$ cat src/rtl/muldiv_pkg.sv
// Shared constants and types for the iterative RV32M multiply/divide unit.
package muldiv_pkg;
  localparam int XLEN_DEF  = 32;
  localparam int CNT_W_DEF = 6;

  localparam logic [2:0] F3_MUL    = 3'b000;
  localparam logic [2:0] F3_MULH   = 3'b001;
  localparam logic [2:0] F3_MULHSU = 3'b010;
  localparam logic [2:0] F3_MULHU  = 3'b011;
  localparam logic [2:0] F3_DIV    = 3'b100;
  localparam logic [2:0] F3_DIVU   = 3'b101;
  localparam logic [2:0] F3_REM    = 3'b110;
  localparam logic [2:0] F3_REMU   = 3'b111;

  typedef enum logic [1:0] {S_IDLE, S_CALC, S_DONE} state_t;

  localparam logic [XLEN_DEF-1:0] DIV0_QUOT = {XLEN_DEF{1'b1}};
  localparam logic [XLEN_DEF-1:0] INT_MIN   = {1'b1, {(XLEN_DEF-1){1'b0}}};
endpackage

$ cat src/rtl/muldiv_if.sv
// Request / write-back bundle between the issue stage and the mul/div unit.
interface muldiv_if #(parameter int XLEN = muldiv_pkg::XLEN_DEF);
  logic            start;
  logic [2:0]      funct3;
  logic [XLEN-1:0] op_a;
  logic [XLEN-1:0] op_b;
  logic [4:0]      rd;
  logic            busy;
  logic            done;
  logic [XLEN-1:0] result;
  logic            wb_we;
  logic [4:0]      wb_waddr;
  logic [XLEN-1:0] wb_wdat;

  modport master (output start, funct3, op_a, op_b, rd,
                  input  busy, done, result, wb_we, wb_waddr, wb_wdat);
  modport slave  (input  start, funct3, op_a, op_b, rd,
                  output busy, done, result, wb_we, wb_waddr, wb_wdat);
endinterface

$ cat src/rtl/muldiv_iter_dp.sv
// Radix-2 datapath: shift-add multiply or restoring divide on magnitudes.
// {hi,lo} holds the product, or remainder/quotient, after XLEN steps.
module muldiv_iter_dp #(parameter int XLEN = 32) (
  input  logic            clk,
  input  logic            rst,
  input  logic            load,
  input  logic            step,
  input  logic            is_div,
  input  logic [XLEN-1:0] a_in,
  input  logic [XLEN-1:0] b_in,
  output logic [XLEN-1:0] hi,
  output logic [XLEN-1:0] lo
);
  logic [XLEN-1:0] b_q;
  logic [XLEN:0]   add_sum, rem_sh, rem_sub;

  always_comb begin
    add_sum = {1'b0, hi} + (lo[0] ? {1'b0, b_q} : {(XLEN+1){1'b0}});
    rem_sh  = {hi, lo[XLEN-1]};
    rem_sub = rem_sh - {1'b0, b_q};
  end

  always_ff @(posedge clk) begin
    if (rst) begin
      hi  <= '0;
      lo  <= '0;
      b_q <= '0;
    end else if (load) begin
      hi  <= '0;
      lo  <= a_in;
      b_q <= b_in;
    end else if (step) begin
      if (is_div) begin
        // MSB of the trial difference is set exactly when the divisor does not fit
        if (!rem_sub[XLEN]) begin
          hi <= rem_sub[XLEN-1:0];
          lo <= {lo[XLEN-2:0], 1'b1};
        end else begin
          hi <= rem_sh[XLEN-1:0];
          lo <= {lo[XLEN-2:0], 1'b0};
        end
      end else begin
        hi <= add_sum[XLEN:1];
        lo <= {add_sum[0], lo[XLEN-1:1]};
      end
    end
  end
endmodule

$ cat src/rtl/muldiv_unit.sv
// Iterative RV32M multiply/divide unit with register-file write-back beat.
// Build option: MULDIV_FAST_MUL_EN gives the four MUL ops a one-cycle multiplier.
module muldiv_unit
  import muldiv_pkg::*;
#(
  parameter int XLEN  = XLEN_DEF,
  parameter int CNT_W = CNT_W_DEF
) (
  input logic      clk,
  input logic      rst,
  muldiv_if.slave  bus
);
  localparam logic [CNT_W-1:0] LAST = CNT_W'(XLEN);

  state_t            state, nstate;
  logic [CNT_W-1:0]  cnt;
  logic [2:0]        f3_q;
  logic [4:0]        rd_q;
  logic              neg_q, spec_q;
  logic [XLEN-1:0]   spec_val_q, result_q, dp_hi, dp_lo, fin;
  logic              sa, sb, a_neg, b_neg, neg_in, is_div_in, spec_hit;
  logic [XLEN-1:0]   a_mag, b_mag, spec_val;
  logic [2*XLEN-1:0] prod, prod_f;
  logic              accept, step;
`ifdef MULDIV_FAST_MUL_EN
  logic [2*XLEN-1:0] fprod;
`endif

  assign accept = (state == S_IDLE) && bus.start;
  assign step   = (state == S_CALC) && (cnt != LAST);

  // Operand signs and magnitudes; MUL is treated as unsigned since its low word is sign-agnostic
  always_comb begin
    is_div_in = bus.funct3[2];
    sa        = (bus.funct3 == F3_MULH) || (bus.funct3 == F3_MULHSU) ||
                (bus.funct3 == F3_DIV)  || (bus.funct3 == F3_REM);
    sb        = (bus.funct3 == F3_MULH) || (bus.funct3 == F3_DIV) || (bus.funct3 == F3_REM);
    a_neg     = sa && bus.op_a[XLEN-1];
    b_neg     = sb && bus.op_b[XLEN-1];
    a_mag     = a_neg ? -bus.op_a : bus.op_a;
    b_mag     = b_neg ? -bus.op_b : bus.op_b;
    neg_in    = (is_div_in && bus.funct3[1]) ? a_neg : (a_neg ^ b_neg);
  end

  always_comb begin
    spec_hit = 1'b0;
    spec_val = '0;
`ifdef MULDIV_FAST_MUL_EN
    fprod    = '0;
`endif
    if (is_div_in && bus.op_b == '0) begin
      spec_hit = 1'b1;
      spec_val = bus.funct3[1] ? bus.op_a : DIV0_QUOT;
    end else if (is_div_in && !bus.funct3[0] && bus.op_a == INT_MIN && bus.op_b == '1) begin
      spec_hit = 1'b1;
      spec_val = bus.funct3[1] ? '0 : INT_MIN;
    end
`ifdef MULDIV_FAST_MUL_EN
    else if (!is_div_in) begin
      spec_hit = 1'b1;
      fprod    = {{XLEN{1'b0}}, a_mag} * {{XLEN{1'b0}}, b_mag};
      if (neg_in) fprod = -fprod;
      spec_val = (bus.funct3 == F3_MUL) ? fprod[XLEN-1:0] : fprod[2*XLEN-1:XLEN];
    end
`endif
  end

  muldiv_iter_dp #(.XLEN(XLEN)) u_dp (
    .clk(clk), .rst(rst), .load(accept), .step(step), .is_div(f3_q[2]),
    .a_in(a_mag), .b_in(b_mag), .hi(dp_hi), .lo(dp_lo)
  );

  always_comb begin
    prod   = {dp_hi, dp_lo};
    prod_f = neg_q ? -prod : prod;
    if (spec_q)          fin = spec_val_q;
    else if (!f3_q[2])   fin = (f3_q == F3_MUL) ? prod_f[XLEN-1:0] : prod_f[2*XLEN-1:XLEN];
    else if (!f3_q[1])   fin = neg_q ? -dp_lo : dp_lo;
    else                 fin = neg_q ? -dp_hi : dp_hi;
  end

  always_ff @(posedge clk) begin
    if (rst) state <= S_IDLE;
    else     state <= nstate;
  end

  always_comb begin
    nstate = state;
    unique case (state)
      S_IDLE:  if (bus.start) nstate = S_CALC;
      S_CALC:  if (cnt == LAST) nstate = S_DONE;
      S_DONE:  nstate = S_IDLE;
      default: nstate = S_IDLE;
    endcase
  end

  always_comb begin
    bus.busy     = (state != S_IDLE);
    bus.done     = (state == S_DONE);
    bus.result   = result_q;
    bus.wb_wdat  = result_q;
    bus.wb_waddr = rd_q;
    bus.wb_we    = (state == S_DONE) && (rd_q != 5'd0);
  end

  // Special/fast results take one fixup-only CALC cycle (counter preset to LAST)
  // so the result register has a single load point.
  always_ff @(posedge clk) begin
    if (rst) begin
      cnt        <= '0;
      f3_q       <= '0;
      rd_q       <= '0;
      neg_q      <= 1'b0;
      spec_q     <= 1'b0;
      spec_val_q <= '0;
      result_q   <= '0;
    end else if (accept) begin
      cnt        <= spec_hit ? LAST : '0;
      f3_q       <= bus.funct3;
      rd_q       <= bus.rd;
      neg_q      <= neg_in;
      spec_q     <= spec_hit;
      spec_val_q <= spec_val;
    end else if (state == S_CALC) begin
      if (cnt != LAST) begin
        cnt <= cnt + 1'b1;
      end else begin
        cnt      <= '0;
        result_q <= fin;
      end
    end
  end
endmodule

$ cat src/flat_wrapper.sv
// flat-port wrapper written by rule: the top's interface ports become plain ports
module muldiv_unit_flat import muldiv_pkg::*;
#(
  parameter int XLEN  = XLEN_DEF,
  parameter int CNT_W = CNT_W_DEF
)
  (clk, rst, bus_start, bus_funct3, bus_op_a, bus_op_b, bus_rd, bus_busy, bus_done, bus_result, bus_wb_we, bus_wb_waddr, bus_wb_wdat);
  muldiv_if #(.XLEN(XLEN)) bus_i ();
  input logic clk;
  input logic rst;
  input wire logic [$bits(bus_i.start)-1:0] bus_start;
  input wire logic [$bits(bus_i.funct3)-1:0] bus_funct3;
  input wire logic [$bits(bus_i.op_a)-1:0] bus_op_a;
  input wire logic [$bits(bus_i.op_b)-1:0] bus_op_b;
  input wire logic [$bits(bus_i.rd)-1:0] bus_rd;
  output wire logic [$bits(bus_i.busy)-1:0] bus_busy;
  output wire logic [$bits(bus_i.done)-1:0] bus_done;
  output wire logic [$bits(bus_i.result)-1:0] bus_result;
  output wire logic [$bits(bus_i.wb_we)-1:0] bus_wb_we;
  output wire logic [$bits(bus_i.wb_waddr)-1:0] bus_wb_waddr;
  output wire logic [$bits(bus_i.wb_wdat)-1:0] bus_wb_wdat;
  assign bus_i.start = bus_start;
  assign bus_i.funct3 = bus_funct3;
  assign bus_i.op_a = bus_op_a;
  assign bus_i.op_b = bus_op_b;
  assign bus_i.rd = bus_rd;
  assign bus_busy = bus_i.busy;
  assign bus_done = bus_i.done;
  assign bus_result = bus_i.result;
  assign bus_wb_we = bus_i.wb_we;
  assign bus_wb_waddr = bus_i.wb_waddr;
  assign bus_wb_wdat = bus_i.wb_wdat;
  muldiv_unit #(.XLEN(XLEN), .CNT_W(CNT_W)) u_core (.clk(clk), .rst(rst), .bus(bus_i));
endmodule
$ cat config.mk
export PLATFORM = asap7
export DESIGN_NAME = muldiv_unit_flat
export DESIGN_NICKNAME = d
export VERILOG_FILES = /design/src/rtl/muldiv_pkg.sv /design/src/rtl/muldiv_if.sv /design/src/rtl/muldiv_iter_dp.sv /design/src/rtl/muldiv_unit.sv /design/src/flat_wrapper.sv
export SDC_FILE = /design/constraint.sdc
export NUM_CORES = 1
export LEC_CHECK = 0
export BUFFER_PORTS_ARGS = -buffer_cell BUFx2_ASAP7_75t_R
export CAP_MARGIN = 10
export CORE_MARGIN = 2.5
export CORE_UTILIZATION = 40
export CORNER = TC
export DETAILED_ROUTE_END_ITERATION = 12
export PLACE_DENSITY = 0.66
export SETUP_SLACK_MARGIN = 50.0
export SLEW_MARGIN = 40
export SYNTH_ARGS = -nofsm -noshare
export SYNTH_HDL_FRONTEND = slang
export SYNTH_HIERARCHICAL = 1
export SYNTH_MINIMUM_KEEP_SIZE = 0
export SYNTH_SLANG_ARGS = --single-unit
$ cat constraint.sdc
# times in ps, capacitances in fF
create_clock -name clk -period 900 [get_ports clk]
set_clock_uncertainty 10 [all_clocks]
set_input_delay 135 -clock clk [delete_from_list [all_inputs] [get_ports clk]]
set_output_delay 135 -clock clk [all_outputs]
set_load 0.5 [all_outputs]
$ cat asap7_excerpts/config.mk
# From asap7/config.mk (excerpt)
# The design's config.mk overrides what is set with ?=.
export DONT_USE_CELLS          = *x1p*_ASAP7* *xp*_ASAP7*
export DONT_USE_CELLS          += SDF* ICG*
export IO_PLACER_H             ?= M4
export IO_PLACER_V             ?= M5
export MIN_ROUTING_LAYER       ?= M2
export MIN_CLK_ROUTING_LAYER   ?= M4
export MAX_ROUTING_LAYER       ?= M7
$ cat asap7_excerpts/tech.lef
# From asap7/lef/asap7_tech_1x_201209.lef (excerpt)
LAYER M1
  TYPE ROUTING ;
  DIRECTION VERTICAL ;
  PITCH 0.036 ;
  WIDTH 0.018 ;
END M1
LAYER M2
  TYPE ROUTING ;
  DIRECTION HORIZONTAL ;
  WIDTH 0.018 ;
  PITCH 0.045 0.036 ;
END M2
LAYER M3
  TYPE ROUTING ;
  DIRECTION VERTICAL ;
  PITCH 0.036 ;
  WIDTH 0.018 ;
END M3
LAYER M4
  TYPE ROUTING ;
  DIRECTION HORIZONTAL ;
  PITCH 0.048 ;
  WIDTH 0.024 ;
END M4
LAYER M5
  TYPE ROUTING ;
  DIRECTION VERTICAL ;
  PITCH 0.048 ;
  WIDTH 0.024 ;
END M5
LAYER M6
  TYPE ROUTING ;
  DIRECTION HORIZONTAL ;
  PITCH 0.064 ;
  WIDTH 0.032 ;
END M6
LAYER M7
  TYPE ROUTING ;
  DIRECTION VERTICAL ;
  PITCH 0.064 ;
  WIDTH 0.032 ;
  TYPE ROUTING ;
  DIRECTION VERTICAL ;
END M7
# From asap7/lef/asap7sc7p5t_28_R_1x_220121a.lef (excerpt)
SITE asap7sc7p5t
  CLASS CORE ;
  SIZE 0.054 BY 0.270 ;
END asap7sc7p5t
$ cat asap7_excerpts/setRC.tcl
# From asap7/setRC.tcl (excerpt)
# kohm/um and fF/um, for estimates until the routed wires are extracted.
set_layer_rc -layer M2 -resistance 4.62311E-02 -capacitance 1.84542E-01
set_layer_rc -layer M3 -resistance 3.63251E-02 -capacitance 1.53955E-01
set_layer_rc -layer M4 -resistance 2.03083E-02 -capacitance 1.89434E-01
set_layer_rc -layer M5 -resistance 1.93005E-02 -capacitance 1.71593E-01
set_layer_rc -layer M6 -resistance 1.18619E-02 -capacitance 1.76146E-01
set_layer_rc -layer M7 -resistance 1.25311E-02 -capacitance 1.47030E-01
set_wire_rc -signal -resistance 3.23151E-02 -capacitance 1.73323E-01
set_wire_rc -clock -resistance 5.13971E-02 -capacitance 1.44549E-01
$ cat asap7_excerpts/cells.lib
/* An excerpt, not the whole library; the values are those that the flow read. It holds, for a
   selection of cell families, the type with the most total area after synthesis of the first run.
   Some cells of the worst setup path after layout of the first run are included. Some of that
   path's arcs have their delay table, with only the index points near the path's slews and loads.
   Of an arc's conditions, only those that set its delay on the path are kept. The other tables are
   samples, cut to their first index points. Units and nominal conditions, the same in each file,
   are given once. Everything else is left out. */
/* asap7/lib/NLDM/asap7sc7p5t_AO_RVT_TT_nldm_211120.lib.gz */
library (asap7sc7p5t_AO_RVT_TT_nldm_211120) {
  delay_model : table_lookup;
  capacitive_load_unit (1,ff);
  leakage_power_unit : "1pW";
  time_unit : "1ps";
  voltage_unit : "1V";
  nom_temperature : 25;
  nom_voltage : 0.7;
  operating_conditions (PVT_0P7V_25C) {
    process : 1;
    temperature : 25;
    voltage : 0.7;
  }
  lu_table_template (delay_template_7x7_x1) {
    variable_1 : input_net_transition;
    variable_2 : total_output_net_capacitance;
  }
  cell (AO211x2_ASAP7_75t_R) {
    area : 0.23328;
    pin (Y) {
      direction : output;
      function : "(A1 * A2) + (B) + (C)";
      timing () {
        related_pin : "A1";
        timing_sense : positive_unate;
        timing_type : combinational;
        cell_rise (delay_template_7x7_x1) {
          index_1 ("5, 10");
          index_2 ("11.52, 23.04");
          values ( \
            "49.7125, 72.8282", \
            "51.1067, 74.2289" \
          );
        }
      }
    }
    pin (A1) {
      direction : input;
      capacitance : 0.904652;
    }
    pin (A2) {
      direction : input;
      capacitance : 0.85239;
    }
    pin (B) {
      direction : input;
      capacitance : 0.820134;
    }
    pin (C) {
      direction : input;
      capacitance : 0.859869;
    }
  }
}
/* asap7/lib/NLDM/asap7sc7p5t_OA_RVT_TT_nldm_211120.lib.gz */
library (asap7sc7p5t_OA_RVT_TT_nldm_211120) {
  lu_table_template (delay_template_7x7_x1) {
    variable_1 : input_net_transition;
    variable_2 : total_output_net_capacitance;
  }
  cell (OA211x2_ASAP7_75t_R) {
    area : 0.11664;
    leakage_power () {
      value : 158.446;
    }
    pin (Y) {
      direction : output;
      function : "(A1 * B * C) + (A2 * B * C)";
      timing () {
        related_pin : "C";
        timing_sense : positive_unate;
        timing_type : combinational;
        when : "(A1 * A2 * B)";
        cell_fall (delay_template_7x7_x1) {
          index_1 ("20, 40, 80");
          index_2 ("1.44, 2.88, 5.76");
          values ( \
            "42.104, 46.1781, 52.5883", \
            "49.774, 53.8421, 60.2916", \
            "64.0913, 68.2256, 74.6866" \
          );
        }
      }
    }
    pin (A1) {
      direction : input;
      capacitance : 0.488092;
    }
    pin (A2) {
      direction : input;
      capacitance : 0.516908;
    }
    pin (B) {
      direction : input;
      capacitance : 0.393812;
    }
    pin (C) {
      direction : input;
      capacitance : 0.404454;
    }
  }
}
/* asap7/lib/NLDM/asap7sc7p5t_SEQ_RVT_TT_nldm_220123.lib */
library (asap7sc7p5t_SEQ_RVT_TT_nldm_220123) {
  power_lut_template (passive_power_template_7x1) {
    variable_1 : input_transition_time;
  }
  cell (DFFHQNx1_ASAP7_75t_R) {
    area : 0.2916;
    leakage_power () {
      value : 229.737;
    }
    pin (QN) {
      direction : output;
      function : "IQN";
    }
    pin (CLK) {
      direction : input;
      capacitance : 0.474736;
      internal_power () {
        when : "(!D * !QN)";
        fall_power (passive_power_template_7x1) {
          index_1 ("5, 10, 20");
          values ( \
            "0.573837, 0.570405, 0.564506" \
          );
        }
      }
    }
    pin (D) {
      direction : input;
      capacitance : 0.558822;
    }
    ff (IQN,IQNN) {
      clocked_on : "CLK";
      next_state : "!D";
    }
  }
}
/* asap7/lib/NLDM/asap7sc7p5t_SIMPLE_RVT_TT_nldm_211120.lib.gz */
library (asap7sc7p5t_SIMPLE_RVT_TT_nldm_211120) {
  lu_table_template (delay_template_7x7_x1) {
    variable_1 : input_net_transition;
    variable_2 : total_output_net_capacitance;
  }
  power_lut_template (power_template_7x7_x1) {
    variable_1 : input_transition_time;
    variable_2 : total_output_net_capacitance;
  }
  cell (AND4x2_ASAP7_75t_R) {
    area : 0.11664;
    pin (Y) {
      direction : output;
      function : "(A * B * C * D)";
      timing () {
        related_pin : "A";
        timing_sense : positive_unate;
        timing_type : combinational;
        cell_rise (delay_template_7x7_x1) {
          index_1 ("20, 40, 80");
          index_2 ("1.44, 2.88");
          values ( \
            "36.3414, 41.0881", \
            "42.2259, 46.9299", \
            "51.1728, 55.9796" \
          );
        }
      }
    }
    pin (A) {
      direction : input;
      capacitance : 0.594102;
    }
    pin (B) {
      direction : input;
      capacitance : 0.551155;
    }
    pin (C) {
      direction : input;
      capacitance : 0.548683;
    }
    pin (D) {
      direction : input;
      capacitance : 0.565816;
    }
  }
  cell (MAJx2_ASAP7_75t_R) {
    area : 0.13122;
    pin (Y) {
      direction : output;
      function : "(A * B) + (A * C) + (B * C)";
      timing () {
        related_pin : "C";
        timing_sense : positive_unate;
        timing_type : combinational;
        when : "(!A * B)";
        cell_fall (delay_template_7x7_x1) {
          index_1 ("5, 10, 20, 40, 80");
          index_2 ("1.44, 2.88, 5.76");
          values ( \
            "27.1026, 30.654, 36.5086", \
            "28.7274, 32.2831, 38.1369", \
            "31.6061, 35.1627, 41.0159", \
            "36.8218, 40.3671, 46.2383", \
            "44.6411, 48.3506, 54.463" \
          );
        }
      }
    }
    pin (A) {
      direction : input;
      capacitance : 0.597618;
    }
    pin (B) {
      direction : input;
      capacitance : 1.12771;
    }
    pin (C) {
      direction : input;
      capacitance : 0.95901;
    }
  }
  cell (OR2x2_ASAP7_75t_R) {
    area : 0.08748;
    pin (Y) {
      direction : output;
      function : "(A) + (B)";
      timing () {
        related_pin : "A";
        timing_sense : positive_unate;
        timing_type : combinational;
        cell_rise (delay_template_7x7_x1) {
          index_1 ("10, 20, 40");
          index_2 ("1.44, 2.88");
          values ( \
            "20.4722, 23.8963", \
            "23.8738, 27.2537", \
            "29.8404, 33.2585" \
          );
        }
      }
    }
    pin (A) {
      direction : input;
      capacitance : 0.506717;
    }
    pin (B) {
      direction : input;
      capacitance : 0.520764;
    }
  }
  cell (XNOR2x2_ASAP7_75t_R) {
    area : 0.16038;
    leakage_power () {
      value : 236.537;
    }
    pin (Y) {
      direction : output;
      function : "(A * B) + (!A * !B)";
      internal_power () {
        related_pin : "B";
        when : "!A";
        rise_power (power_template_7x7_x1) {
          index_1 ("5, 10, 20");
          index_2 ("1.44, 2.88");
          values ( \
            "0.489691, 0.497529", \
            "0.485732, 0.493245", \
            "0.479902, 0.487415" \
          );
        }
      }
    }
    pin (A) {
      direction : input;
      capacitance : 0.972655;
    }
    pin (B) {
      direction : input;
      capacitance : 0.940348;
    }
  }
}
=== Yosys cells after proc, flatten, opt, wreduce, memory -nomap -nowiden ===
Index checks and enable logic that the tools add are counted.

* Word-level logic and storage cells: 90
* Bits in registers: 178

* Muxes and demuxes: 30
* Equality and inequality tests: 12
* $add $sub $neg: 8
* Reductions and logical operators: 26
* Bitwise operators: 3

{| class="wikitable"
|+ Operators with widths
! cell !! number
|-
| $mux 32 || 18
|-
| $neg 32->32 || 4
|-
| $eq 32x32->1 const B || 2
|-
| $mux 64 || 1
|-
| $neg 64->64 || 1
|-
| $add 32x33->33 || 1
|-
| $sub 33x32->33 || 1
|-
| $logic_not 32->1 || 1
|-
| $mux 6 || 4
|-
| $logic_and 1x1->1 || 10
|-
| $add 6x1->6 const B || 1
|-
| $eq 3x3->1 const B || 2
|-
| $eq 6x6->1 const B || 1
|-
| $ne 6x6->1 const B || 1
|-
| $reduce_bool 2->1 || 3
|-
| $logic_or 1x1->1 || 5
|-
| $reduce_bool 5->1 || 1
|-
| $mux 1 || 4
|-
| $mux 2 || 2
|-
| $ne 2x2->1 const B || 2
|-
| $pmux 2 s2 || 1
|-
| $eq 3x1->1 const B || 1
|-
| $eq 3x2->1 const B || 1
|-
| $logic_not 3->1 || 1
|-
| 9 further kinds || 10
|}

=== Longest topological paths before layout ===
Gate-level depths: netlist of the first run.

* Word-level depth: 8
* Depth in mapped cells: 18

=== Cells and area by module ===
Netlist of the first run, hierarchy kept.

{| class="wikitable"
|+ By module, submodules not included
! module !! times used !! area an instance (µm²) !! seq. area each (µm²) !! cells each
|-
| muldiv_iter_dp || 1 || 159.082 || 27.994 || 1333
|-
| muldiv_unit || 1 || 143.321 || 23.911 || 1253
|}

=== Least setup slack after synthesis of the first run ===
No wires, ideal clock.

* Path kind: register to register
* Start point: reg u_core.u_dp.lo[0]
* End point: reg u_core.u_dp.hi[31]
* Stages on the path, launching flop included: 19
* Required time: 870.3 ps
* Path slack: 270.1 ps
* Arrival: 600.1 ps
* Clock period less this slack: 629.9 ps
* Path buffers: 6
* Cell sequence: DFFHQNx1 BUFx3 BUFx3 BUFx3 BUFx4f BUFx2 BUFx2 OR3x1 FAx1 INVx1 OR3x1 AND4x1 OA31x2 OA31x2 OA221x2 OAI21x1 AND4x1 OA21x2 OA31x2

* Longest elaborated chain between the ends: 3

{| class="wikitable"
|+ RTL lines
! what !! line !! text
|-
| start: declaration || muldiv_iter_dp.sv:12 || <nowiki>output logic [XLEN-1:0] lo</nowiki>
|-
| start signal: assignment || muldiv_iter_dp.sv:30 || <nowiki>lo <= a_in;</nowiki>
|-
| start signal: assignment || muldiv_iter_dp.sv:37 || <nowiki>lo <= {lo[XLEN-2:0], 1'b1};</nowiki>
|-
| start signal: assignment || muldiv_iter_dp.sv:40 || <nowiki>lo <= {lo[XLEN-2:0], 1'b0};</nowiki>
|-
| $mux 32 || muldiv_iter_dp.sv:18 || <nowiki>add_sum = {1'b0, hi} + (lo[0] ? {1'b0, b_q} : {(XLEN+1){1'b0}});</nowiki>
|-
| $add 32x33->33 || muldiv_iter_dp.sv:18 ||
|-
| $mux 32 || muldiv_iter_dp.sv:33 || <nowiki>if (is_div) begin</nowiki>
|-
| end signal: assignment || muldiv_iter_dp.sv:36 || <nowiki>hi <= rem_sub[XLEN-1:0];</nowiki>
|-
| end signal: assignment || muldiv_iter_dp.sv:39 || <nowiki>hi <= rem_sh[XLEN-1:0];</nowiki>
|-
| end signal: assignment || muldiv_iter_dp.sv:43 || <nowiki>hi <= add_sum[XLEN:1];</nowiki>
|-
| end: declaration || muldiv_iter_dp.sv:11 || <nowiki>output logic [XLEN-1:0] hi,</nowiki>
|}

Every way passes these cells.
A chain may end at the register's enable or synchronous reset.

=== Final worst setup path of the first run ===
* Start point: reg u_core.u_dp.b_q[0]
* End point: reg u_core.u_dp.hi[30]

* Longest elaborated chain between the ends: 3

{| class="wikitable"
|+ RTL lines
! what !! line !! text
|-
| start: declaration || muldiv_iter_dp.sv:14 || <nowiki>logic [XLEN-1:0] b_q;</nowiki>
|-
| start signal: assignment || muldiv_iter_dp.sv:31 || <nowiki>b_q <= b_in;</nowiki>
|-
| $mux 32 or $sub 33x32->33 (tied branches) || muldiv_iter_dp.sv:18, muldiv_iter_dp.sv:20 ||
|-
| $add 32x33->33 or $mux 32 (tied branches) || muldiv_iter_dp.sv:18, muldiv_iter_dp.sv:35 ||
|-
| $mux 32 * || muldiv_iter_dp.sv:33 ||
|}

Mark *: on every way between the ends. The rest lies on a longest branch, timed or not.

=== Use of the excerpt's cells after synthesis of the first run ===
{| class="wikitable"
|+ Instances and area
! cell !! number !! area of all instances (µm²)
|-
| DFFHQNx1 || 178 || 51.905
|-
| XNOR2x2 || 214 || 34.321
|-
| OA211x2 || 171 || 19.945
|-
| OR2x2 || 101 || 8.835
|-
| MAJx2 || 34 || 4.461
|-
| AO211x2 || 6 || 1.400
|-
| AND4x2 || 1 || 0.117
|-
| types not in the excerpt (43) || 1881 || 181.419
|-
| total || 2586 || 302.404
|}

=== Cell delays on the worst setup path of the routed design of the first run ===
With extracted wires. A load is pins plus wire; the timer also models wire resistance, so a delay can differ from the table's value at that load.

* Path kind: register to register
* Clock arrival at the launching flip-flop: 91.3 ps

{| class="wikitable"
|+ Arc by arc
! cell !! arc !! transitions !! input wire delay (ps) !! input transition (ps) !! output load (fF) !! cell delay (ps)
|-
| DFFHQNx1 || CLK to QN || rise to fall || 0.0 || 15.2 || 4.94 || 71.1
|-
| INVx1 || A to Y || fall to rise || 0.4 || 50.5 || 1.99 || 25.8
|-
| AND2x2 || B to Y || rise to rise || 0.1 || 30.5 || 1.70 || 27.4
|-
| FAx1 || CI to CON || rise to fall || 0.1 || 13.6 || 2.16 || 25.3
|-
| MAJx2 || C to Y || fall to fall || 0.2 || 43.6 || 1.09 || 36.6
|-
| MAJx2 || C to Y || fall to fall || 0.1 || 12.4 || 4.08 || 35.2
|-
| AOI21x1 || A1 to Y || fall to rise || 0.6 || 23.6 || 2.77 || 22.5
|-
| OA211x2 || A1 to Y || rise to rise || 0.6 || 32.2 || 3.85 || 40.3
|-
| OR2x2 || A to Y || rise to rise || 0.5 || 25.4 || 0.91 || 24.2
|-
| AO211x2 || A1 to Y || rise to rise || 0.0 || 9.0 || 14.70 || 55.9
|-
| BUFx12 || A to Y || rise to rise || 0.3 || 74.0 || 17.45 || 44.2
|-
| AND4x2 || A to Y || rise to rise || 6.3 || 31.8 || 1.68 || 40.6
|-
| AOI221x1 || B1 to Y || rise to fall || 0.1 || 17.8 || 0.58 || 16.2
|-
| OA211x2 || C to Y || fall to fall || 0.1 || 44.7 || 0.73 || 49.4
|}

* Arrival: 615.4 ps
* Required time: 957.9 ps
* Path slack: 342.5 ps

==> flow_summary.yaml, run 1 <==
run_status:
  status: "complete, no violations"
cells_and_area:
  fin_nets: 2627
  n_antenna_cell: 0
  fin_cells: 2816
  utilization_pct: 42.40
  drive_above_1_share_pct: 45.18
  final_area_um2: 317.2
  area_growth_pct: 4.879
yosys:
  netlist_area_um2: 302.4
  ys_async_sr_fraction_pct: 0
  synth.ff_latch_count: 178
  syn_nets: 2663
  yosys_warnings: 34
  netlist-cell-type-count: 50
  syn-instance-count: 2586
  synth_area_per_cell_um2: 0.1169
  synth_seq_area_share_pct: 17.16
  synthFlopType: "DFFHQNx1"
clocking:
  cts-root-buf: "BUFx8"
  clock_latency_ps: 104
  numCtsBuffers: 17
  cts.clk_slew.worst_paths_ps: 17
  clockBufferDepth: 2
  cts_setup_buffers: 0
  htreeDepth: 4
  cts_resized: 0
  cts.sinks: 178
  hold_buffers: 0
  cts_tree: "done"
timing:
  timing.fmax_ghz: 1.794
  maxSlewViolCount: 0
  rsz0062_at_grt: "no"
  relSlewSlack_pct: 44.42
  tns_ps: 0
  setup_viol: 0
  post-route-period-util_pct: 61.95
  tightest_slew_ps: 177.9
  period_minus_slack_ps: 557.5
  hold_viol_final: 0
setup_path:
  crit_start: "u_core/u_dp/b_q[0]"
  end_kind: "flip-flop"
  cp_max_fo: 19
  critPathTopFamily: "compound AO/OA/AOI/OAI gates"
  path_cells: "INVx1 -> AND2x2 -> FAx1 -> MAJx2 -> MAJx2 -> AOI21x1 -> OA211x2 -> OR2x2 -> AO211x2 -> BUFx12 -> AND4x2 -> AOI221x1 -> OA211x2"
  critPathArrivalTime_ps: 615
  crit_required_ps: 958
  worst-path-buf-inv: 2
  crit_type: "flip-flop to flip-flop"
  crit_slowest_cell: "DFFHQNx1"
  reg2reg_depth: 13
  slowest_delay_ps: 71
  start_kind: "flip-flop"
  regToRegSetupSlack_ps: 342
  r2r-start: "u_core/u_dp/b_q[0]"
  cp.depth: 13
  endpoint: "u_core/u_dp/hi[30]"
  r2r-end: "u_core/u_dp/hi[30]"
floorplanning:
  row_count: 101
  die_h_um: 32.50
  core_um2: 748.1
  ios: 147
  initial_core_util_pct: 40.42
  die_area_mm2: 0.001056
  fp.dieW_um: 32.50
route:
  remaining_drc_errors: 0
  postRouteAntennaNets: 0
  vias_per_cell: 8.792
  num_vias: 24758
  avgRoutedWirePerCell_um: 3.091
  routed_wl_um: 8705
  drtIter0Drc: 710
  dr.pass1.iters: 4
place:
  gp_congestion: 0.6119
  io_buffers: 146
  dp.cells: 2775
  hpwl_um: 6711
  dpl_cell_area_um2: 304.7
grt:
  grt_max_degree: 80
  grt_overflow: 0
  grt_pass1_wl_um: 12660
  grt_use_total_pct: 9.428
  grt_pass1_vias: 21520
power_and_ir_drop:
  power_frac_clock_pct: 27.4
  vdd_drop_max_v: 0.001689
  switching_share_pct: 37.52
  p_leak_uw: 0.2946
  internal_power_uw: 657.6
  p_switching_uw: 395.0
  combinationalPowerShare_pct: 45.7
  seq_power_share_pct: 26.9
  power_density_mw_per_mm2: 3320
worst_hold_path:
  hold_path.class: "flip-flop to flip-flop"
  holdPathStages: 1
flow_run:
  maxCapViolCount: 0
cells by family (layout without fill, tap and decap cells):
kind of cell / count (synthesis) / after routing / synth area share (%)
adder cells (fa/ha/maj): 36 / 36 / 1.610
AND/OR/NAND/NOR: 882 / 882 / 26.87
AO/OA/AOI/OAI: 766 / 766 / 30.29
flip-flops: 178 / 178 / 17.16
XOR/XNOR: 272 / 272 / 14.45
buffers and inverters: 452 / 429 / 9.619
registers in the layout (all words and copies together) (netlist names):
name                 count
u_core/state             2
u_core/neg_q             1
u_core/cnt               6
u_core/bus.result       32
u_core/bus.wb_waddr      5
u_core/f3_q              3
u_core/u_dp/hi          32
u_core/u_dp/b_q         32
u_core/spec_val_q       32
u_core/u_dp/lo          32
u_core/spec_q            1
Yosys cell counts, drive strengths merged (80+ instances only):
master	n	area, um^2
OR2	101	8.835
OA21	139	14.19
INV	218	10.13
AOI21	80	9.331
NOR2	117	10.24
XNOR2	219	35.20
OR3	158	13.84
AND2	144	12.77
DFFHQN	178	51.90
BUF	234	18.95
OR4	81	8.267
OA211	171	19.95
AO21	163	14.26
NAND2	160	14.00
per-layer routing:
metal / up-vias / wire length (um) / global-route usage, %
M1: 8974 / - / -
M2: 13623 / 3110 / 20.80
M3: 1887 / 4229 / 19.06
M4: 268 / 918 / 2.593
M5: 4 / 436 / 3.240
M6: 2 / 0 / 0
M7: - / 8 / 0.08354
power by group through the flow:
stage	registers [uW]	clock network (uW)	logic, uW
4_1_cts	284	288	470
5_1_grt	284	297	496
3_5_place_dp	291	0	469
6_report	284	288	481
2_1_floorplan	270	0	436
3_3_place_gp	290	0	462
per-stage QoR:
step	setup slack, ps	total power [uW]	hold slack (ps)
after global routing	332.3	1077	54.86
after CTS	361.7	1042	52.87
after floorplan	270.1	705.9	48.68
final	342.5	1053	52.48
after global placement	306.5	752.0	52.59
after detailed placement	302.2	759.5	52.63
worst min-delay path by stage:
stage                                     start                     to  slack [ps]
after floorplan           u_core/bus.result[11]  u_core/bus.result[11]          49
after global placement    u_core/bus.result[20]  u_core/bus.result[20]          53
after detailed placement  u_core/bus.result[27]  u_core/bus.result[27]          53
after CTS                 u_core/bus.result[27]  u_core/bus.result[27]          53
after global routing      u_core/bus.result[27]  u_core/bus.result[27]          55
final                     u_core/bus.result[27]  u_core/bus.result[27]          52
cell usage in the layout, fill, tap and decap left out, drive strengths merged:
cell / count
AND2: 144
AND3: 48
AND4: 21
AND5: 9
AO21: 163
AO211: 6
AO22: 14
AO221: 43
AO31: 6
AO32: 18
AOI21: 80
AOI211: 17
AOI22: 6
AOI221: 9
BUF: 199
CKINVDC: 9
DFFHQN: 178
FA: 2
INV: 221
MAJ: 34
NAND2: 160
NAND3: 5
NOR2: 117
NOR3: 15
OA21: 139
OA211: 171
OA22: 7
OA221: 2
OA222: 1
OA31: 35
OAI21: 44
OAI22: 5
OR2: 101
OR3: 158
OR4: 81
OR5: 23
XNOR2: 219
XOR2: 53
final cells by class:
class,count,area [um^2]
Clock inverter,12,3.368
Tap cell,253,7.377
Sequential cell,178,51.92
Fill cell,3670,430.9
Timing Repair Buffer,179,16.55
Multi-Input combinational cell,1956,221.4
Inverter,218,10.24
Clock buffer,20,6.299
Note: power is estimated with default switching activity, not from simulation.
==> run 2, diff against run 1 <==
Settings changed: ABC_AREA set to 1, PLACE_DENSITY 0.66 to 0.67.
Clock period 900 ps to 460 ps, I/O delays scaled along.
==> run 2 against run 1 <==
Compared with the run above: sequential share of layout area fell by 1.6 points; count of clock-buffer cells in the layout down 2; fmax up 36%; cell count up 22%; worst hold slack worse by 47 ps; highest routed layer is now M6; flip-flop and latch count is the same.
==> flow_summary.yaml, run 2 <==
floorplanning:
  die_area_mm2: 0.001137
  fp.dieW_um: 33.72
  core_um2: 812.9
  ios: 147
  row_count: 105
  initial_core_util_pct: 40.59
  die_h_um: 33.72
cells_and_area:
  area_growth_pct: 7.380
  fillers: 4311
  n_antenna_cell: 0
  final_area_um2: 354.3
  mostFrequentLayoutCells: "NAND2x1, NOR2x1, INVx1"
  fin_nets: 3228
  layout_commonest_cell: "NAND2x1"
  drive_above_1_share_pct: 31.01
yosys:
  syn-instance-count: 3042
  yosys_warnings: 34
  post-synth-top-count-cell: "NAND2x1"
  yosys.area.top_type: "DFFHQNx1"
  netlist-cell-type-count: 44
  synthFlopType: "DFFHQNx1"
  netlist_area_um2: 329.9
  yosys-top-cells-count: "NAND2x1, NOR2x1, INVx1, AOI21x1, OAI21x1"
  synth_area_leaders: "DFFHQNx1, AOI21x1, NAND2x1, NOR2x1, OAI21x1"
  synth.ff_latch_count: 178
  synth_area_per_cell_um2: 0.1085
  ys_async_sr_fraction_pct: 0
  syn_nets: 3119
  synth_top_area_share_pct: 15.73
  synth_seq_area_share_pct: 15.73
setup_path:
  start_kind: "flip-flop"
  regToRegSetupSlack_ps: 50
  end_kind: "flip-flop"
  r2r-end: "u_core/u_dp/hi[25]"
  crit_slowest_cell: "DFFHQNx1"
  reg2reg_depth: 13
  crit_type: "flip-flop to flip-flop"
  cp.depth: 13
  endpoint: "u_core/u_dp/hi[25]"
  crit_start: "u_core/u_dp/hi[4]"
  crit_required_ps: 521
  slowest_delay_ps: 76
  cp_max_fo: 27
  path_cells: "INVx3 -> NAND2x1 -> AOI21x1 -> AOI21x1 -> OAI21x1 -> NAND2x1 -> AOI21x1 -> OAI21x1 -> NAND2x2 -> BUFx12f -> AOI21x1 -> OAI21x1 -> AOI21x1"
  critPathTopFamily: "compound AO/OA/AOI/OAI gates"
  crit_top_cell: "AOI21x1"
  worst-path-buf-inv: 2
  critPathArrivalTime_ps: 471
  r2r-start: "u_core/u_dp/hi[4]"
place:
  io_buffers: 146
  hpwl_um: 7720
  dpl_cell_area_um2: 339.9
  gp_congestion: 0.6291
route:
  wl_m2_um: 3618
  m4_length_um: 1101
  postRouteAntennaNets: 0
  m3_wirelength_um: 4553
  num_vias: 26320
  dr.pass1.iters: 4
  vias_per_cell: 7.680
  avgRoutedWirePerCell_um: 2.762
  drtIter0Drc: 335
  routed_wl_um: 9464
  remaining_drc_errors: 0
grt:
  grt_overflow: 0
  grt_pass1_vias: 22642
  grt_max_degree: 68
  grt_pass1_wl_um: 13650
  grt_use_total_pct: 9.654
flow_run:
  maxCapViolCount: 0
timing:
  hold_viol_final: 0
  setup_viol: 0
  rsz0062_at_grt: "yes"
  period_minus_slack_ps: 409.7
  relSlewSlack_pct: 48.33
  timing.fmax_ghz: 2.441
  maxSlewViolCount: 0
  tightest_slew_ps: 165.3
  tns_ps: 0
  post-route-period-util_pct: 89.06
clocking:
  cts-root-buf: "BUFx8"
  clockBufferDepth: 2
  htreeDepth: 4
  cts.clk_slew.worst_paths_ps: 15
  cts_tree: "done"
  cts.sinks: 178
  clock_latency_ps: 89
  numCtsBuffers: 17
power_and_ir_drop:
  vdd_drop_max_v: 0.002731
  p_leak_uw: 0.3196
  power_density_mw_per_mm2: 5984
worst_hold_path:
  hold_path.class: "primary input to flip-flop"
run_status:
  status: "complete, no violations"
==> run 2: changes by cell type in the layout (fill, tap and decap cells not counted), sizes merged, moves of 86 or more <==
cell	delta
OA21	+86
XOR2	+104
OR3	-111
INV	+182
NOR2	+269
OAI21	+201
NAND2	+232
BUF	+102
OA211	-158
AOI21	+271
XNOR2	-160
==> run 2: power breakdown <==
part / internal (uW) / switching (uW)
Clock: 281 / 242
Sequential: 493 / 29.0
Combinational: 415 / 659
Total: 1190 / 930
==> run 2: per-layer routing <==
layer | GRT usage (%) | part of all wire (%)
M2 | 22.98 | 38
M3 | 19.27 | 48
M4 | 2.829 | 12
M5 | 1.528 | 2.0
M6 | 0 | 0.053
M7 | 0 | 0
==> run 2: cell families (layout without fill, tap and decap cells) <==
group,after synthesis,in the layout,share of synthesized area [%]
xor+xnor,216,216,10.52
compound gates,1041,1041,34.58
buf+inv,588,710,10.53
flops,178,178,15.73
simple gates,1015,1015,28.43
fa+ha+maj,4,4,0.2033
==> run 2: worst min-delay path by stage <==
stage | depth (start not counted) | from | slack [ps] | endpoint
finish | 3 | bus_op_a[21] | 6 | u_core/spec_val_q[21]
global route | 3 | bus_op_a[21] | 0.7 | u_core/spec_val_q[21]
CTS | 3 | bus_op_a[21] | 0.4 | u_core/spec_val_q[21]
detailed placement | 2 | u_core/bus.result[16] | 56 | u_core/bus.result[16]
global placement | 2 | u_core/bus.result[16] | 56 | u_core/bus.result[16]
floorplan | 2 | u_core/bus.result[11] | 54 | u_core/bus.result[11]
==> run 2: tightest hold or removal path, delay by kind of cell <==
kind / cells / cell delay, ps
AO/OA/AOI/OAI: 2 / 25
buffers and inverters: 1 / 19
==> run 2: repair_timing <==
item	CTS	global route
setup endpoints to repair	20	34
gates cloned	2	1
setup buffers	3	30
hold buffers	14	0
pin swaps	1	26
resized for setup	14	36
hold endpoints to repair	14	0
==> run 2: per-stage QoR <==
stage               setup slack (ps)  std cells  total power [uW]  hold slack (ps)  util [%]
floorplan                      56.59       3042              1444            54.42         -
global placement               39.76       3345              1575            56.41     41.82
detailed placement             37.05       3345              1578            56.19     41.82
CTS                            51.23       3396              2098           0.4322     43.11
global route                   47.61       3427              2175           0.6514     43.58
finish                         50.34       3427              2120            5.536     43.58
==> run 2: layout make-up <==
type,count,area (um^2),area share (%)
well taps,263,7.669,2.165
clock buffers,18,5.511,1.556
clock inverters,14,3.062,0.8642
multi-input cells,2276,243.9,68.85
inverters,395,18.05,5.095
flip-flops and latches,178,52.23,14.74
repair buffers,283,23.82,6.725
==> run 3, diff against run 2 <==
Settings changed: CTS_CLUSTER_DIAMETER set to 20, GPL_ROUTABILITY_DRIVEN set to 0, PLACE_DENSITY 0.67 to 0.68, SYNTH_HIERARCHICAL 1 to unset, SYNTH_MINIMUM_KEEP_SIZE 0 to unset.
==> run 3 against run 2 <==
Compared with the run above: cell count decreased by 2.8%; utilization increased by 0.58 points; via count decreased by 0.94%; non-clock buffer count increased by 13; count of clock-buffer cells in the layout increased by 3; routed wire length decreased by 2.7%; critical endpoint is now u_core.u_dp.hi[21]; die area decreased by 3.0%.
==> flow_summary.yaml, run 3 <==
setup_path:
  start_kind: "flip-flop"
  reg2reg_depth: 12
  r2r-start: "u_core.u_dp.lo[0]"
  crit_type: "flip-flop to flip-flop"
  crit_required_ps: 514
  cp_max_fo: 15
  r2r-end: "u_core.u_dp.hi[21]"
  critPathArrivalTime_ps: 480
  regToRegSetupSlack_ps: 34
  end_kind: "flip-flop"
worst_hold_path:
  holdPathStages: 3
  hold_end: "u_core.spec_val_q[3]"
  hold_path.class: "primary input to flip-flop"
  worstHoldStart: "bus_op_a[3]"
grt:
  grt_max_degree: 83
  grt_use_total_pct: 9.711
  grt_pass1_wl_um: 13390
  grt_pass1_vias: 22429
  grt_overflow: 0
cells_and_area:
  fin_nets: 3138
  mostFrequentLayoutCells: "INVx1, NAND2x1, AOI21x1"
  fin_cells: 3332
  layout_commonest_cell: "INVx1"
  utilization_pct: 44.16
  area_growth_pct: 8.518
  drive_above_1_share_pct: 29.12
  fillers: 4182
  final_area_um2: 345.5
  n_antenna_cell: 0
yosys:
  syn-instance-count: 2944
  synth-xor-area-share_pct: 9.741
  syn_nets: 3021
  post-synth-top-count-cell: "INVx1"
  synthFlopType: "DFFHQNx1"
  synth_area_per_cell_um2: 0.1081
  synth_top_area_share_pct: 16.30
  yosys.area_share.adder_pct: 0.1694
  netlist_area_um2: 318.4
  synth-compound-area-share_pct: 36.09
  yosys.area.top_type: "DFFHQNx1"
  synth_comb_area_leader: "compound AO/OA/AOI/OAI gates"
  synth_seq_area_share_pct: 16.30
  ys_async_sr_fraction_pct: 0
  yosys-top-cells-count: "INVx1, NAND2x1, AOI21x1, NOR2x1, AO21x1"
  netlist-cell-type-count: 44
  yosys.area_share.simple_pct: 27.07
  synth.ff_latch_count: 178
  yosys_warnings: 1
  synth_area_leaders: "DFFHQNx1, AOI21x1, NAND2x1, OAI21x1, XOR2x2"
clocking:
  cts_tree: "done"
  cts-root-buf: "BUFx8"
  cts.clk_slew.worst_paths_ps: 16
  numCtsBuffers: 17
  cts.sinks: 178
  clockBufferDepth: 2
  clock_latency_ps: 93
  htreeDepth: 4
power_and_ir_drop:
  vdd_drop_max_v: 0.002981
  power_density_mw_per_mm2: 6725
  p_leak_uw: 0.3115
  p_total_uw: 2323
route:
  routed_wl_um: 9206
  vias_per_cell: 7.825
  dr.pass1.iters: 4
  avgRoutedWirePerCell_um: 2.763
  postRouteAntennaNets: 0
  num_vias: 26072
  drtIter0Drc: 459
  remaining_drc_errors: 0
timing:
  rsz0062_at_grt: "yes"
  relSlewSlack_pct: 37.24
  setup_viol: 0
  period_minus_slack_ps: 426.1
  maxSlewViolCount: 0
  post-route-period-util_pct: 92.63
  hold_viol_final: 0
  timing.fmax_ghz: 2.347
  tightest_slew_ps: 200.8
  tns_ps: 0
floorplanning:
  ios: 147
  fp.dieW_um: 33.21
  row_count: 103
  core_um2: 782.4
  initial_core_util_pct: 40.69
  die_area_mm2: 0.001103
  die_h_um: 33.21
place:
  io_buffers: 146
  dp.cells: 3259
  dpl_cell_area_um2: 331.0
  hpwl_um: 7641
flow_run:
  maxCapViolCount: 0
run_status:
  status: "complete, no violations"
==> run 3: cell count changes in the layout (fill, tap and decap cells not counted), sizes merged, moves of 18 or more <==
cell,previous run,this run
AOI21,351,319
AO21,164,243
OAI22,0,18
AND3,27,64
NOR2,386,282
XNOR2,59,32
NAND2,392,343
OR2,39,12
AND2,68,107
OA21,225,161
==> run 3: how the worst max path moves through the flow <==
| stage | startpoint | to | slack [ps] | cells past startpoint |
|---|---|---|---|---|
| after CTS | u_core.u_dp.lo[0] | u_core.u_dp.hi[31] | 46 | 13 |
| after global routing | u_core.u_dp.lo[0] | u_core.u_dp.hi[17] | 29 | 12 |
| final | u_core.u_dp.lo[0] | u_core.u_dp.hi[21] | 34 | 12 |
| after detailed placement | u_core.u_dp.lo[0] | u_core.u_dp.hi[26] | 42 | 13 |
| after global placement | u_core.u_dp.lo[0] | u_core.u_dp.hi[25] | 42 | 12 |
| after floorplan | u_core.u_dp.lo[31] | u_core.u_dp.lo[0] | 67 | 15 |
==> run 3: area by class of cell <==
cell class | instances | area, um^2 | share of cell area (%)
multi-input cells | 2167 | 233.4 | 67.56
flip-flops and latches | 178 | 52.01 | 15.05
repair buffers | 296 | 25.47 | 7.373
inverters | 401 | 17.88 | 5.174
well taps | 258 | 7.523 | 2.178
clock buffers | 21 | 6.823 | 1.975
clock inverters | 11 | 2.377 | 0.6879
==> run 3: critical path: stages, from the launching register on <==
cell	delay, ps
DFFHQNx2	79
BUFx6f	37
NOR2x1	26
XOR2x2	42
AND2x2	25
AO21x1	28
NOR2x1	24
OAI21x1	37
BUFx3	29
AOI21x1	10
AOI21x1	16
AOI21x1	15
AOI21x1	17
==> run 3: through the flow <==
step,worst slack (ps),hold slack [ps]
floorplan,66.65,40.26
global placement,41.97,41.84
global route,28.80,0.6295
detailed placement,41.54,42.27
CTS,46.25,0.7528
finish,33.89,2.145
==> run 3: where the power goes <==
group | internal (uW) | total [uW] | switching (uW)
logic | 490 | 1190 | 698
registers | 508 | 561 | 53.0
clock network | 341 | 574 | 233
total | 1340 | 2320 | 985
==> run 3: per-layer routing <==
metal | vias up | routed length (um) | part of all wire [%] | global-route usage, %
M7 | - | 0 | 0 | 0
M6 | 0 | 0 | 0 | 0
M5 | 2 | 238 | 2.6 | 1.734
M4 | 181 | 1189 | 13 | 3.829
M3 | 1774 | 4365 | 47 | 19.39
M2 | 14265 | 3412 | 37 | 22.08
M1 | 9850 | - | - | -
==> run 3: kinds of logic (layout without fill, tap and decap cells) <==
group / after synthesis / after routing
compound gates: 1048 / 1048
buf+inv: 599 / 729
flops: 178 / 178
fa+ha+maj: 3 / 3
simple gates: 923 / 923
xor+xnor: 193 / 193
==> run 3: timing repair <==
action	CTS	global route
pin swaps	2	15
setup buffers	4	22
resized for setup	1	26
setup endpoints to repair	7	28
cloned	0	1
hold buffers	11	1
hold endpoints to repair	11	1
